File: config.mk
export PLATFORM = ihp-sg13g2
export DESIGN_NAME = seven_seg_scan_ctrl
export DESIGN_NICKNAME = d
export VERILOG_FILES = /design/src/rtl/seven_seg_scan_ctrl_pkg.sv /design/src/rtl/seven_seg_prescaler.sv /design/src/rtl/seven_seg_scan_ctrl.sv
export SDC_FILE = /design/constraint.sdc
export NUM_CORES = 1
export LEC_CHECK = 0
export BUFFER_PORTS_ARGS = -buffer_cell sg13g2_buf_2
export CAP_MARGIN = 0
export CORE_MARGIN = 22
export CORE_UTILIZATION = 53
export DETAILED_ROUTE_END_ITERATION = 8
export PLACE_DENSITY = 0.77
export SYNTH_ARGS = -nofsm -noshare
export SYNTH_HDL_FRONTEND = slang
export SYNTH_SLANG_ARGS = --single-unit
File: constraint.sdc
create_clock -name clk -period 1.2 [get_ports clk]
set_input_delay 0.24 -clock clk [delete_from_list [all_inputs] [get_ports clk]]
set_output_delay 0.24 -clock clk [all_outputs]
set_load 0.02 [all_outputs]
File: src/rtl/seven_seg_scan_ctrl_pkg.sv
// ---------------------------------------------------------------------------
// seven_seg_scan_ctrl_pkg
// Shared types and defaults for the 7-segment digit-scan controller:
//   scan_state_e  - scan FSM state encoding (ST_BLANK is used only when the
//                   SEG_BLANK_EN macro is defined)
//   DEF_*         - default parameter values for the 6-digit display
//   max_u         - elaboration-time helper for counter sizing
// ---------------------------------------------------------------------------
package seven_seg_scan_ctrl_pkg;

    typedef enum logic [1:0] {
        ST_IDLE  = 2'd0,
        ST_SHOW  = 2'd1,
        ST_BLANK = 2'd2
    } scan_state_e;

    localparam int unsigned DEF_NUM_DIGITS   = 6;
    localparam int unsigned DEF_SEL_W        = 3;
    localparam int unsigned DEF_PRESCALE     = 50000;
    localparam int unsigned DEF_BLANK_CYCLES = 500;

    function automatic int unsigned max_u(input int unsigned a, input int unsigned b);
        return (a > b) ? a : b;
    endfunction

endpackage

File: src/rtl/seven_seg_prescaler.sv
// ---------------------------------------------------------------------------
// seven_seg_prescaler
// Modulo-N interval counter. Counts 0..last_i while en_i is high, wraps to 0
// after last_i, and is forced to 0 by clr_i. The modulus is a run-time input
// so one instance can time intervals of different lengths.
// Ports:
//   clk, rst  - clock, asynchronous active-high reset
//   clr_i     - synchronous clear to 0 (priority over counting)
//   en_i      - count enable
//   last_i    - terminal count value (N-1)
//   tc_c_o    - combinational terminal-count flag (count == last_i while enabled)
// ---------------------------------------------------------------------------
module seven_seg_prescaler #(
    parameter int unsigned CNT_W = 16
) (
    input  logic             clk,
    input  logic             rst,
    input  logic             clr_i,
    input  logic             en_i,
    input  logic [CNT_W-1:0] last_i,
    output logic             tc_c_o
);

    logic [CNT_W-1:0] cnt_q;
    logic [CNT_W-1:0] cnt_d;

    assign tc_c_o = en_i && (cnt_q == last_i);

    // Next count: clear wins, terminal count wraps, otherwise increment.
    always_comb begin
        cnt_d = cnt_q;
        if (clr_i) begin
            cnt_d = '0;
        end else if (tc_c_o) begin
            cnt_d = '0;
        end else if (en_i) begin
            cnt_d = cnt_q + CNT_W'(1);
        end
    end

    always_ff @(posedge clk or posedge rst) begin
        if (rst) begin
            cnt_q <= '0;
        end else begin
            cnt_q <= cnt_d;
        end
    end

endmodule

File: src/rtl/seven_seg_scan_ctrl.sv
// ---------------------------------------------------------------------------
// seven_seg_scan_ctrl
// Digit-scan controller for a multiplexed 7-segment display. Walks the digits
// enabled in digit_mask, showing each for PRESCALE cycles, drives the
// downstream mux select and one-hot anode enables (all registered), and
// pulses frame_tick when the scan wraps back to the lowest enabled digit.
// Optional macro SEG_BLANK_EN inserts BLANK_CYCLES dark cycles between digits,
// with mux_sel changing at the start of the dark gap (anti-ghosting).
// Ports:
//   clk, rst    - clock, asynchronous active-high reset
//   en          - scan enable; low forces IDLE
//   digit_mask  - bit i includes digit i in the scan
//   mux_sel     - registered digit index to the segment mux
//   an          - registered one-hot anode enables (polarity per ANODE_ACTIVE_LOW)
//   frame_tick  - registered 1-cycle pulse on a scan wrap
// ---------------------------------------------------------------------------
module seven_seg_scan_ctrl
    import seven_seg_scan_ctrl_pkg::*;
#(
    parameter int unsigned NUM_DIGITS       = DEF_NUM_DIGITS,
    parameter int unsigned SEL_W            = DEF_SEL_W,
    parameter int unsigned PRESCALE         = DEF_PRESCALE,
    parameter int unsigned BLANK_CYCLES     = DEF_BLANK_CYCLES,
    parameter bit          ANODE_ACTIVE_LOW = 1'b1
) (
    input  logic                  clk,
    input  logic                  rst,
    input  logic                  en,
    input  logic [NUM_DIGITS-1:0] digit_mask,
    output logic [SEL_W-1:0]      mux_sel,
    output logic [NUM_DIGITS-1:0] an,
    output logic                  frame_tick
);

`ifdef SEG_BLANK_EN
    localparam int unsigned CNT_MAX = max_u(PRESCALE, BLANK_CYCLES);
`else
    localparam int unsigned CNT_MAX = PRESCALE;
`endif
    localparam int unsigned CNT_W = (CNT_MAX > 1) ? $clog2(CNT_MAX) : 1;
    localparam logic [NUM_DIGITS-1:0] AN_OFF = {NUM_DIGITS{ANODE_ACTIVE_LOW}};

    // Parameter sanity checks at elaboration.
    if (NUM_DIGITS < 1 || NUM_DIGITS > 8) begin : g_chk_digits
        $error("NUM_DIGITS must be 1..8");
    end
    if (PRESCALE < 2) begin : g_chk_prescale
        $error("PRESCALE must be >= 2");
    end
    if (BLANK_CYCLES < 1) begin : g_chk_blank
        $error("BLANK_CYCLES must be >= 1");
    end

    scan_state_e           state_q, state_d;
    logic [SEL_W-1:0]      mux_sel_q, mux_sel_d;
    logic [NUM_DIGITS-1:0] an_q, an_d;
    logic                  tick_q, tick_d;

    logic                  run_c;
    logic                  tc_c;
    logic [CNT_W-1:0]      last_c;
    logic [SEL_W-1:0]      first_c;
    logic [SEL_W-1:0]      next_c;
    logic                  cur_on_c;

    // Lowest set mask bit (0 when the mask is empty).
    function automatic logic [SEL_W-1:0] lowest_set(input logic [NUM_DIGITS-1:0] mask);
        logic [SEL_W-1:0] idx;
        idx = '0;
        for (int i = NUM_DIGITS - 1; i >= 0; i--) begin
            if (mask[i]) idx = SEL_W'(i);
        end
        return idx;
    endfunction

    // Next set mask bit strictly above cur, wrapping to the lowest set bit.
    // With a single enabled digit this returns that digit again.
    function automatic logic [SEL_W-1:0] next_digit(input logic [NUM_DIGITS-1:0] mask,
                                                    input logic [SEL_W-1:0]      cur);
        logic [SEL_W-1:0] above;
        logic             found;
        above = '0;
        found = 1'b0;
        for (int i = NUM_DIGITS - 1; i >= 0; i--) begin
            if (mask[i] && (SEL_W'(i) > cur)) begin
                above = SEL_W'(i);
                found = 1'b1;
            end
        end
        return found ? above : lowest_set(mask);
    endfunction

    function automatic logic mask_bit(input logic [NUM_DIGITS-1:0] mask,
                                      input logic [SEL_W-1:0]      idx);
        logic b;
        b = 1'b0;
        for (int i = 0; i < NUM_DIGITS; i++) begin
            if (SEL_W'(i) == idx) b = mask[i];
        end
        return b;
    endfunction

    // Anode vector with digit idx lit when on=1, in the configured polarity.
    function automatic logic [NUM_DIGITS-1:0] anode(input logic [SEL_W-1:0] idx,
                                                    input logic             on);
        logic [NUM_DIGITS-1:0] hot;
        hot = '0;
        for (int i = 0; i < NUM_DIGITS; i++) begin
            if (on && (SEL_W'(i) == idx)) hot[i] = 1'b1;
        end
        return ANODE_ACTIVE_LOW ? ~hot : hot;
    endfunction

    assign run_c    = en && (digit_mask != '0);
    assign first_c  = lowest_set(digit_mask);
    assign next_c   = next_digit(digit_mask, mux_sel_q);
    assign cur_on_c = mask_bit(digit_mask, mux_sel_q);

`ifdef SEG_BLANK_EN
    assign last_c = (state_q == ST_BLANK) ? CNT_W'(BLANK_CYCLES - 1) : CNT_W'(PRESCALE - 1);
`else
    assign last_c = CNT_W'(PRESCALE - 1);
`endif

    // Shared interval timer: SHOW period and (optionally) BLANK gap.
    seven_seg_prescaler #(
        .CNT_W (CNT_W)
    ) u_prescaler (
        .clk    (clk),
        .rst    (rst),
        .clr_i  ((state_q == ST_IDLE) || !run_c),
        .en_i   (state_q != ST_IDLE),
        .last_i (last_c),
        .tc_c_o (tc_c)
    );

    // State and output registers.
    always_ff @(posedge clk or posedge rst) begin
        if (rst) begin
            state_q   <= ST_IDLE;
            mux_sel_q <= '0;
            an_q      <= AN_OFF;
            tick_q    <= 1'b0;
        end else begin
            state_q   <= state_d;
            mux_sel_q <= mux_sel_d;
            an_q      <= an_d;
            tick_q    <= tick_d;
        end
    end

    // Next-state logic.
    always_comb begin
        state_d = state_q;
        if (!run_c) begin
            state_d = ST_IDLE;
        end else begin
            case (state_q)
                ST_IDLE: state_d = ST_SHOW;
`ifdef SEG_BLANK_EN
                ST_SHOW:  if (tc_c) state_d = ST_BLANK;
                ST_BLANK: if (tc_c) state_d = ST_SHOW;
`else
                ST_SHOW: state_d = ST_SHOW;
`endif
                default: state_d = ST_IDLE;
            endcase
        end
    end

    // Output next values; an follows the live mask so a cleared digit darkens at once.
    always_comb begin
        mux_sel_d = mux_sel_q;
        an_d      = AN_OFF;
        tick_d    = 1'b0;
        if (run_c) begin
            case (state_q)
                ST_IDLE: begin
                    mux_sel_d = first_c;
                    an_d      = anode(first_c, 1'b1);
                end
                ST_SHOW: begin
                    if (tc_c) begin
                        mux_sel_d = next_c;
                        tick_d    = (next_c <= mux_sel_q);
`ifdef SEG_BLANK_EN
                        an_d      = AN_OFF;
`else
                        an_d      = anode(next_c, 1'b1);
`endif
                    end else begin
                        an_d = anode(mux_sel_q, cur_on_c);
                    end
                end
`ifdef SEG_BLANK_EN
                ST_BLANK: begin
                    if (tc_c) an_d = anode(mux_sel_q, cur_on_c);
                end
`endif
                default: an_d = AN_OFF;
            endcase
        end
    end

    assign mux_sel    = mux_sel_q;
    assign an         = an_q;
    assign frame_tick = tick_q;

endmodule

* After elaboration in Yosys (flattened, before gate mapping)
Index checks and enable logic that the tools add are counted.
Operators by class: add/subtract/negate cells 1, $lt $le $gt $ge 6, eq/ne operators 18, muxes and demuxes 102, bitwise gates (word level) 3, reduce and logical (&&, ||, !) cells 25
Operators with widths (count):
- $mux 1 | 82
- $mux 16 | 3
- $mux 3 | 13
- $eq 2x3->1 const A | 6
- $eq 3x3->1 const A | 6
- $not 6->6 | 3
- $add 16x1->16 const B | 1
- $eq 16x16->1 const B | 1
- $logic_and 1x1->1 | 13
- $mux 6 | 2
- $pmux 6 s2 | 1
- $eq 1x3->1 const A | 3
- $logic_not 3->1 | 3
- $gt 2x3->1 const A | 2
- $gt 3x3->1 const A | 2
- $pmux 3 s2 | 1
- $reduce_bool 6->1 | 1
- $reduce_bool 2->1 | 2
- $gt 1x3->1 const A | 1
- $le 3x3->1 | 1
- $reduce_and 3->1 | 1
- $reduce_bool 3->1 | 1
- $eq 2x1->1 const B | 1
- $logic_not 2->1 | 1
- 4 further kinds | 4
Storage, ports and cells: bits in registers 28, bits of input ports 9, output and inout port bits 10, logic and storage cells 160

* Depth between registers and ports, before layout
Gate-level depths: netlist of run 1.
word-level depth 17, depth in mapped cells 8, gate-level depth less buffers 7

* Hierarchy
Synthesis of run 1 repeated with hierarchy kept, for this count alone.
Second synthesis, totals: cell total of the unflattened synthesis 225, area total of the unflattened synthesis 3320.0 sq um
Modules (own cells, without submodules):
- seven_seg_prescaler | instances 1, cells an instance 103, area an instance 1729.1 sq um, sequential area each 783.8 sq um
- seven_seg_scan_ctrl | instances 1, cells an instance 122, area an instance 1590.9 sq um, sequential area each 538.9 sq um

* Worst setup path after synthesis of run 1
No wires, ideal clock.
path kind reg-to-reg, from reg u_prescaler.cnt_q[0], to reg u_prescaler.cnt_q[15], arrival time 1.195 ns, setup slack -0.116 ns, cell stages (with the launch flop) 8, path buffers 1, period minus slack after synthesis 1.316 ns, path through dfrbpq_1 and4_1 buf_8 nand4_1 nor4_2 nand2_1 xnor2_1 nor2_2
Between the ends: longest elaborated chain between the ends 4
Ends and longest elaborated chain:
- from (decl) | line seven_seg_prescaler.sv:24 | logic [CNT_W-1:0] cnt_q;
- from (signal assigned) | line seven_seg_prescaler.sv:45 | cnt_q <= cnt_d;
- $add 16x1->16 or $eq 16x16->1 (tied branches) | line seven_seg_prescaler.sv:37, seven_seg_prescaler.sv:27
- $mux 16 or $logic_and 1x1->1 (tied branches) | line seven_seg_prescaler.sv:36, seven_seg_prescaler.sv:27
- $mux 16 (*) | line seven_seg_prescaler.sv:34 | end else if (tc_c_o) begin
- $mux 16 (*) | line seven_seg_prescaler.sv:32 | if (clr_i) begin
- net u_prescaler.cnt_d[15] | line seven_seg_prescaler.sv:25 | logic [CNT_W-1:0] cnt_d;
The timed path passes the listed nets; every way through them passes the cells marked *. The select of a mux whose other input is x is not followed. A chain may end at the register's enable or synchronous reset.

* Worst setup path in the final report of run 1
from reg u_prescaler.cnt_q[1], to reg u_prescaler.cnt_q[15]
The elaborated chain is that of the path after synthesis.

==> metrics, run 1 <==
start-to-end type of the worst setup path reg -> reg; routed via count divided by cell count 6.01; Worst-Margin Slew 0.232 ns; maximum clock path buffer count 2; ranking of synthesized cells by area dfrbpq_1 43%, nor2_1 6.4%, nand2_1 4.7%, xnor2_1 4.7%, o21ai_1 4.4%; flip-flop and latch count after synthesis 27; antenna violations before repair 0; final std cell area, no fill 3760 um2; TritonCTS clock tree built; part of the Yosys area used for sequential elements 43.2%; total placed cells including tap cells 275; combinational group share of total power 16.8%; area overhead of the layout relative to synthesis 23.0%; run status completed; Root Buffer buf_4; clock network fraction of total power 18.4%; GRT Residual Overflow 0; total leakage power 0.125 uW; Reg power frac 64.7%; quantity of I/O buffers inserted on ports 18; highest net fanout along the worst path 4; core area 5450 um2; Yosys warning total 1; most common library cell in the layout ignoring fill and taps buf_1; number of H-tree levels 2; worst hold path class reg -> reg; total number of tap cells 0; post-layout util 69.1%; Sw Pwr 401 uW; PD cells 524 nW/um2; required time of the critical path 1.27 ns; global-route wire length before repair 9660 um; clock insertion delay at the later pin of the skew report 0.20 ns; total of max-cap violations 0; Max Clk Rate 836 MHz; post-synthesis instance area 3060 um2; area enclosed by the die boundary 14400 um2; maximum number of pins on one net before global-route repair 9; number of global-route vias before repair 1703; Avg Inst Size Synth 14.2 um2; CP endpoint kind flop; layout cell share with drive strength beyond 1 17.1%; number of max-fanout violations in the final report 0; TritonCTS buffer count 5; number of cells produced by synthesis 215; DRC viols 0; gpl congestion 0.485; Die Y 120 um; largest clock skew in the final design 0.00507 ns; count of non-filler cells in the finished layout 292; synthesized netlist net count 224; critical path data arrival time 1.27 ns; setup repair after global routing missed its margin true; final antenna diode count 0; I/O pin count 19; Filler Cells Inserted 266; Routed Antenna Nets 0; placed cell area 3550 um2; detailed-route wire length per cell 20.9 um; quantity of hold-fixing buffers added after cts 0; top library cells by usage in the layout, fill and taps aside 56 x buf_1, 26 x nor2_1, 22 x inv_1; total power draw 1970 uW; fraction of power spent switching nets 20.4%; total number of nets in the final design 300; critical path startpoint category flop; overall die width 120 um; max-slew headroom at the worst pin 90.7%; Synth Flop Type dfrbpq_1; count of final setup violators 0; total routed wirelength 6090 um; endpoints failing hold 0; overall fraction of global-route tracks in use 5.92%; Hold Slack 0.332 ns; number of clock sinks 27; Period Utilization, post-route 99.6%; HPWL after detailed placement 4790 um; post-synth top area share 43.2%; number of unique standard cell types used by synthesis 31; clock transition time at the flip-flop clock pins of the worst setup and hold paths 0.05 ns; internal power contribution 1570 uW; DRC violation total after the first TritonRoute iteration 107; initial cell density of the core 56.2%; number of rows in the core area 19; worst ir drop on vdd 12.0 mV; area of the multi-input gates 1570 um2; post-synthesis cell type with the largest combined area dfrbpq_1; router iterations before antenna repair 4; Period minus WS final 1.20 ns; sequential cell area in the final layout 1340 um2; Final Max Slew Viols 0; via count of the routed design 1755
-- stage by stage --
step,worst slack [ns],TNS [ns]
after floorplan,-0.0565,-0.0565
after global placement,-0.0751,-0.230
after detailed placement,-0.0810,-0.401
after CTS,0.00468,0
after global routing,-0.0630,-0.251
final,0.00450,0
-- area by class of cell --
cell class	instances	share of cell area [%]
Timing Repair Buffer	76	16.6
Multi-Input combinational cell	158	41.8
Inverter	23	3.42
Clock inverter	1	0.145
Sequential cell	27	35.7
Clock buffer	7	2.31
-- critical path, cell delays in order, from the launching register on --
cell and delay, ns:
dfrbpq_2 0.21, and4_1 0.20, nand4_1 0.13, buf_1 0.11, nor4_2 0.17, nand2_1 0.10
xnor2_1 0.11, nor2_2 0.04
-- power groups by stage --
stage                     logic, uW  clock network, uW  registers [uW]
after floorplan                 186                  0            1280
after global placement          316                  0            1290
after detailed placement        320                  0            1290
after CTS                       320                371            1270
after global routing            363                402            1280
final                           331                363            1280
-- final timing paths --
kind / from / end / slack, ns / depth (start not counted)
setup reg to reg: u_prescaler.cnt_q[1] / u_prescaler.cnt_q[15] / 0.005 / 7
min in group asynchronous: rst / an[2] / 0.36 / 2
max in group asynchronous: rst / u_prescaler.cnt_q[6] / 0.54 / 3
hold / removal: u_prescaler.cnt_q[9] / u_prescaler.cnt_q[9] / 0.33 / 2
setup / recovery: u_prescaler.cnt_q[1] / u_prescaler.cnt_q[15] / 0.005 / 7
hold reg to reg: u_prescaler.cnt_q[9] / u_prescaler.cnt_q[9] / 0.33 / 2
-- synth_stat cells, drive strengths merged (7+ instances only) --
master,n
a21oi,7
nor4,8
nand3,13
xnor2,10
a22oi,8
and2,7
dfrbpq,27
nor2,28
nand2b,7
nand2,20
inv,23
o21ai,15
buf,7
nor3,9
-- per-layer routing --
layer / wire [um] / GRT usage (%)
Metal2: 3190 / 15.2
Metal3: 2600 / 9.22
Metal4: 304 / 0
Metal5: 0 / 0
-- logic make-up after synthesis --
family	share of synthesized area, %
buf+inv	6.41
compound gates	11.2
flops	43.2
xor+xnor	7.12
simple gates	32.0
-- state kept, by name (all words and copies together) (netlist names) --
name / flops
frame_tick: 1
an: 6
mux_sel: 3
state_q: 1
u_prescaler.cnt_q: 16
-- repair_timing --
| action | CTS | global route |
|---|---|---|
| endpoints found under the hold margin | 0 | 0 |
| setup buffers | 2 | 7 |
| pin swaps | 4 | 15 |
| cloned | 0 | 0 |
| gates resized for setup | 1 | 14 |
| setup endpoints to repair | 8 | 17 |
Note: power is estimated with default switching activity, not from simulation.
==> inputs of run 2 (changes only) <==
Settings changed: CORE_UTILIZATION 53 to 50, PLACE_DENSITY 0.77 to 0.73.
==> run 2 against run 1 <==
Against the previous run: the run now ends with negative setup slack unresolved; first-iteration DRC count fell by 32%; clock power hardly changed; utilization is 4.1 points lower; critical endpoint unchanged.
==> metrics, run 2 (synthesis results as in run 1) <==
register with the most flip-flops u_prescaler.cnt_q (unchanged); total placed cells including tap cells 282 (was 275); number of max-fanout violations in the final report 0 (unchanged); initial cell density of the core 52.0% (was 56.2%); final std cell area, no fill 3820 um2 (was 3760 um2); number of flip-flops in the largest register 16 (unchanged); number of global-route vias before repair 1703 (unchanged); clock network fraction of total power 18.3% (was 18.4%); count of non-filler cells in the finished layout 301 (was 292); worst hold path class reg -> reg (unchanged); largest clock skew in the final design 0.00517 ns (was 0.00507 ns); TritonCTS buffer count 5 (unchanged); Reg power frac 64.8% (was 64.7%); HPWL after detailed placement 4710 um (was 4790 um); combinational group share of total power 16.9% (was 16.8%); run status complete, but fails checks (was completed); number of rows in the core area 20 (was 19); max-slew headroom at the worst pin 90.5% (was 90.7%); top library cells by usage in the layout, fill and taps aside 59 x buf_1, 28 x buf_2, 24 x nor2_1 (was 56 x buf_1, 26 x nor2_1, 22 x inv_1); start-to-end type of the worst setup path reg -> reg (unchanged); Routed Antenna Nets 0 (unchanged); total of max-cap violations 0 (unchanged); overall fraction of global-route tracks in use 5.80% (was 5.92%); total number of tap cells 0 (unchanged); worst reg-to-reg setup slack -0.01 ns (was 0.005 ns); total number of nets in the final design 309 (was 300); highest layer used for signal routing Metal5 (was Metal4); Hold Slack 0.331 ns (was 0.332 ns); number of clock sinks 27 (unchanged); layout cell share with drive strength beyond 1 18.3% (was 17.1%); Period Utilization, post-route 101% (was 99.6%); total power draw 1970 uW (about the same); quantity of hold-fixing buffers added after cts 0 (unchanged); TritonCTS clock tree built (unchanged); post-route worst setup slack -0.0135 ns (was 0.00450 ns); detailed-route wire length per cell 19.9 um (was 20.9 um); number of H-tree levels 2 (unchanged); gpl congestion 0.493 (was 0.485); required time of the critical path 1.28 ns (was 1.27 ns); hold-critical path depth 2 (unchanged); maximum number of pins on one net before global-route repair 9 (unchanged); PD cells 517 nW/um2 (was 524 nW/um2); Metal2 wire length 3000 um (was 3190 um); Die Y 122 um (was 120 um); end of the worst register-to-register path u_prescaler.cnt_q[15] (unchanged); reg2reg path depth 7 (unchanged); internal power contribution 1570 uW (about the same); critical path data arrival time 1.29 ns (was 1.27 ns); violations in the final reports negative setup slack; area enclosed by the die boundary 14900 um2 (was 14400 um2); total leakage power 0.145 uW (was 0.125 uW); setup repair after global routing missed its margin true (unchanged); DRC violation total after the first TritonRoute iteration 73 (was 107); area overhead of the layout relative to synthesis 24.8% (was 23.0%); Period minus WS final 1.21 ns (was 1.20 ns); fraction of power spent switching nets 20.3% (was 20.4%); router iterations before antenna repair 4 (unchanged); antenna violations before repair 0 (unchanged); Final Max Slew Viols 0 (unchanged); count of final setup violators 2 (was 0); global-route wire length before repair 9780 um (was 9660 um); total length of routed Metal3 wires 2670 um (was 2600 um); length of routed Metal4 wiring 297 um (was 304 um); endpoints failing hold 0 (unchanged); highest net fanout along the worst path 4 (unchanged); CP endpoint kind flop (unchanged); worst ir drop on vdd 5.36 mV (was 12.0 mV); GRT Residual Overflow 0 (unchanged); maximum clock path buffer count 2 (unchanged); most common library cell in the layout ignoring fill and taps buf_1 (unchanged); critical path startpoint category flop (unchanged); Worst-Margin Slew 0.239 ns (was 0.232 ns); total routed wirelength 5990 um (was 6090 um); overall die width 122 um (was 120 um); worst-case hold path end point u_prescaler.cnt_q[1] (was u_prescaler.cnt_q[9]); Root Buffer buf_4 (unchanged); Reg2Reg Launch Point u_prescaler.cnt_q[0] (was u_prescaler.cnt_q[1]); final antenna diode count 0 (unchanged); I/O pin count 19 (unchanged); Max Clk Rate 824 MHz (was 836 MHz); quantity of I/O buffers inserted on ports 18 (unchanged); routed via count divided by cell count 5.82 (was 6.01); Worst Hold Launch u_prescaler.cnt_q[1] (was u_prescaler.cnt_q[9]); core area 5880 um2 (was 5450 um2); placed cell area 3580 um2 (was 3550 um2); clock transition time at the flip-flop clock pins of the worst setup and hold paths 0.05 ns (about the same); DRC viols 0 (unchanged); Sw Pwr 401 uW (about the same); clock insertion delay at the later pin of the skew report 0.19 ns (was 0.20 ns); via count of the routed design 1751 (was 1755)
==> run 2: through the flow <==
stage / setup slack [ns] / utilization (%) / setup TNS [ns]
CTS: -0.0183 / 62.6 / -0.0183
global placement: -0.0976 / 60.8 / -0.308
global route: -0.0761 / 64.9 / -0.512
detailed placement: -0.0922 / 60.8 / -0.284
floorplan: -0.0565 / - / -0.0565
finish: -0.0135 / 64.9 / -0.0230
==> run 2: routing by layer <==
| metal | vias to the layer above | track usage, % |
|---|---|---|
| Metal1 | 920 | - |
| Metal2 | 767 | 14.4 |
| Metal3 | 59 | 9.43 |
| Metal4 | 5 | 0 |
| Metal5 | - | 0 |
==> run 2: power groups by stage <==
stage | combinational, uW | clock (uW) | sequential (uW)
2_1_floorplan | 186 | 0 | 1280
3_3_place_gp | 308 | 0 | 1290
3_5_place_dp | 310 | 0 | 1290
4_1_cts | 309 | 373 | 1280
5_1_grt | 366 | 409 | 1280
6_report | 334 | 361 | 1280
==> run 2: how the worst max path moves through the flow <==
| stage | startpoint | end | slack [ns] |
|---|---|---|---|
| floorplan | u_prescaler.cnt_q[1] | u_prescaler.cnt_q[15] | -0.06 |
| detailed placement | digit_mask[2] | an[0] | -0.09 |
| CTS | u_prescaler.cnt_q[1] | u_prescaler.cnt_q[15] | -0.02 |
| global placement | digit_mask[2] | an[4] | -0.1 |
| global route | u_prescaler.cnt_q[0] | u_prescaler.cnt_q[15] | -0.08 |
| finish | u_prescaler.cnt_q[0] | u_prescaler.cnt_q[15] | -0.01 |
==> run 2: worst max-delay path, stage by stage, from the launching register on <==
cell and delay [ns]:
dfrbpq_2 0.20, and4_2 0.21, nand4_1 0.15, buf_2 0.13, nor4_2 0.15, nand2_1 0.09, xnor2_1 0.11, nor2_2 0.05
==> run 2: area by class of cell <==
class                           count  area [um2]
Clock buffer                        7        87.1
Clock inverter                      1        5.44
Fill cell                         316        2060
Inverter                           23         127
Multi-Input combinational cell    158        1600
Sequential cell                    27        1330
Timing Repair Buffer               85         668
==> run 2: repair_timing <==
item,CTS,global route
setup buffers,1,10
pin swaps,3,18
endpoints found under the setup margin,4,14
gates resized for setup,2,16
==> inputs of run 3 (changes only) <==
Settings changed: SETUP_SLACK_MARGIN set to 0.02.
==> run 3 against run 2 <==
Against the previous run: the run still ends with negative setup slack unresolved; worst hold slack better by 0.010 ns; global-route usage increased by 0.29 points; sequential power about the same; utilization rose by 0.34 points; fmax decreased by 2.7%; non-clock buffer count grew 1.
==> metrics, run 3 (synthesis results as in run 1) <==
routed via count divided by cell count 5.91 (was 5.82); setup repair after global routing missed its margin true (unchanged); cell type with the highest occurrence count on the critical path buf_1; most common library cell in the layout ignoring fill and taps buf_1 (unchanged); gpl congestion 0.495 (was 0.493); violations in the final reports negative setup slack (unchanged); quantity of I/O buffers inserted on ports 18 (unchanged); post-layout util 65.3% (was 64.9%); maximum number of pins on one net before global-route repair 9 (unchanged); worst ir drop on vdd 3.42 mV (was 5.36 mV); total routed wirelength 6400 um (was 5990 um); number of max-fanout violations in the final report 0 (unchanged); Final Max Slew Viols 0 (unchanged); Period Utilization, post-route 104% (was 101%); Filler Cells Inserted 313 (was 316); area overhead of the layout relative to synthesis 25.4% (was 24.8%); area enclosed by the die boundary 14900 um2 (unchanged); post-route worst setup slack -0.0474 ns (was -0.0135 ns); layout cell share with drive strength beyond 1 18.9% (was 18.3%); antenna violations before repair 0 (unchanged); total leakage power 0.144 uW (was 0.145 uW); count of final setup violators 4 (was 2); Root Buffer buf_4 (unchanged); critical path startpoint category flop (unchanged); CP endpoint kind flop (unchanged); maximum clock path buffer count 2 (unchanged); number of rows in the core area 20 (unchanged); number of flip-flops in the largest register 16 (unchanged); Max Clk Rate 802 MHz (was 824 MHz); register with the most flip-flops u_prescaler.cnt_q (unchanged); PD cells 515 nW/um2 (was 517 nW/um2); cell at the slowest stage of the critical path dfrbpq_2 (was and4_2); total number of nets in the final design 310 (was 309); core area 5880 um2 (unchanged); total of max-cap violations 0 (unchanged); clock transition time at the flip-flop clock pins of the worst setup and hold paths 0.06 ns (was 0.05 ns); total number of tap cells 0 (unchanged); sequential cell area in the final layout 1340 um2 (was 1330 um2); final std cell area, no fill 3840 um2 (was 3820 um2); final antenna diode count 0 (unchanged); Worst-Margin Slew 0.266 ns (was 0.239 ns); HPWL after detailed placement 4730 um (was 4710 um); start-to-end type of the worst setup path reg -> reg (unchanged); buffers plus inverters on the worst setup path 3 (was 1); area of the multi-input gates 1590 um2 (was 1600 um2); Largest delay share family, worst path simple AND/OR/NAND/NOR gates (unchanged); largest clock skew in the final design 0.0110 ns (was 0.00517 ns); number of H-tree levels 2 (unchanged); DRC violation total after the first TritonRoute iteration 89 (was 73); clock insertion delay at the later pin of the skew report 0.20 ns (was 0.19 ns); sequence of cells on the critical path and4_1 > nand4_1 > buf_1 > buf_2 > nor3_2 > buf_1 > xnor2_1 > nor2_1 (was and4_2 > nand4_1 > buf_2 > nor4_2 > nand2_1 > xnor2_1 > nor2_2); endpoints failing hold 0 (unchanged); Routed Antenna Nets 0 (unchanged); GRT Residual Overflow 0 (unchanged); worst hold path class reg -> reg (unchanged); required time of the critical path 1.29 ns (was 1.28 ns); Die Y 122 um (unchanged); count of non-filler cells in the finished layout 302 (was 301); overall fraction of global-route tracks in use 6.09% (was 5.80%); router iterations before antenna repair 4 (unchanged); initial cell density of the core 52.0% (unchanged); total placed cells including tap cells 277 (was 282); number of clock sinks 27 (unchanged); run status complete, but fails checks (unchanged); global-route wire length before repair 10100 um (was 9780 um); DRC viols 0 (unchanged); number of global-route vias before repair 1772 (was 1703); highest net fanout along the worst path 4 (unchanged); TritonCTS clock tree built (unchanged); longest individual stage delay on the worst path 0.20 ns (was 0.21 ns); overall die width 122 um (unchanged); TritonCTS buffer count 5 (unchanged); Total Neg Setup Slack -0.126 ns (was -0.0230 ns); critical path data arrival time 1.34 ns (was 1.29 ns); via count of the routed design 1786 (was 1751); placed cell area 3550 um2 (was 3580 um2); Period minus WS final 1.25 ns (was 1.21 ns); I/O pin count 19 (unchanged); detailed-route wire length per cell 21.2 um (was 19.9 um); top library cells by usage in the layout, fill and taps aside 64 x buf_1, 24 x nor2_1, 22 x buf_2 (was 59 x buf_1, 28 x buf_2, 24 x nor2_1); max-slew headroom at the worst pin 89.4% (was 90.5%)
-- run 3: cell count changes in the layout (fill, tap and decap cells not counted) --
cell,change
inv_2,+2
inv_4,+1
buf_1,+5
and4_1,+1
buf_4,+2
inv_1,-3
buf_2,-6
and4_2,-1
dfrbpq_2,+5
nor3_2,-1
dfrbpq_1,-5
nor3_1,+1
-- run 3: power by group --
part	switching [uW]	total, uW	internal [uW]
sequential	21.7	1280	1250
combinational	189	326	137
clock	200	376	176
total	411	1980	1570
-- run 3: what timing repair did --
action,CTS,global route
hold buffers,0,0
cloned,0,0
resized for setup,8,15
setup buffers,5,13
pin swaps,5,16
setup endpoints to repair,5,15
-- run 3: tightest hold or removal path, cell delays in order, from the launching register on --
cell	delay (ns)
dfrbpq_1	0.19
xor2_1	0.08
nor2_1	0.04
-- run 3: path summary, 6_finish.rpt --
path                                               to  cells past startpoint  slack, ns                 start
max in group asynchronous       u_prescaler.cnt_q[15]                      3       0.53                   rst
min in group asynchronous                  state_q[0]                      2       0.35                   rst
worst max-delay path            u_prescaler.cnt_q[12]                      8      -0.05  u_prescaler.cnt_q[2]
worst min register to register   u_prescaler.cnt_q[3]                      2       0.34  u_prescaler.cnt_q[3]
worst max register to register  u_prescaler.cnt_q[12]                      8      -0.05  u_prescaler.cnt_q[2]
worst min-delay path             u_prescaler.cnt_q[3]                      2       0.34  u_prescaler.cnt_q[3]
-- run 3: layout make-up --
cell class / count / area share (%)
clock buffer: 7 / 2.27
clock inverter: 1 / 0.142
inverter: 23 / 3.55
multi-input combinational: 158 / 41.4
sequential: 27 / 35.0
timing repair buffer: 86 / 17.7
-- run 3: stage by stage --
step	hold slack [ns]	worst slack [ns]	total power, uW
floorplan	0.259	-0.0565	1470
finish	0.341	-0.0474	1980
CTS	0.331	0.0203	1980
global placement	0.270	-0.0773	1600
global route	0.344	-0.142	2050
detailed placement	0.275	-0.107	1600
-- run 3: routing by layer --
layer	GRT usage, %	up-vias	routed length [um]
Metal1	-	921	-
Metal2	15.2	787	3260
Metal3	9.72	76	2770
Metal4	0.0987	2	366
Metal5	0	-	0
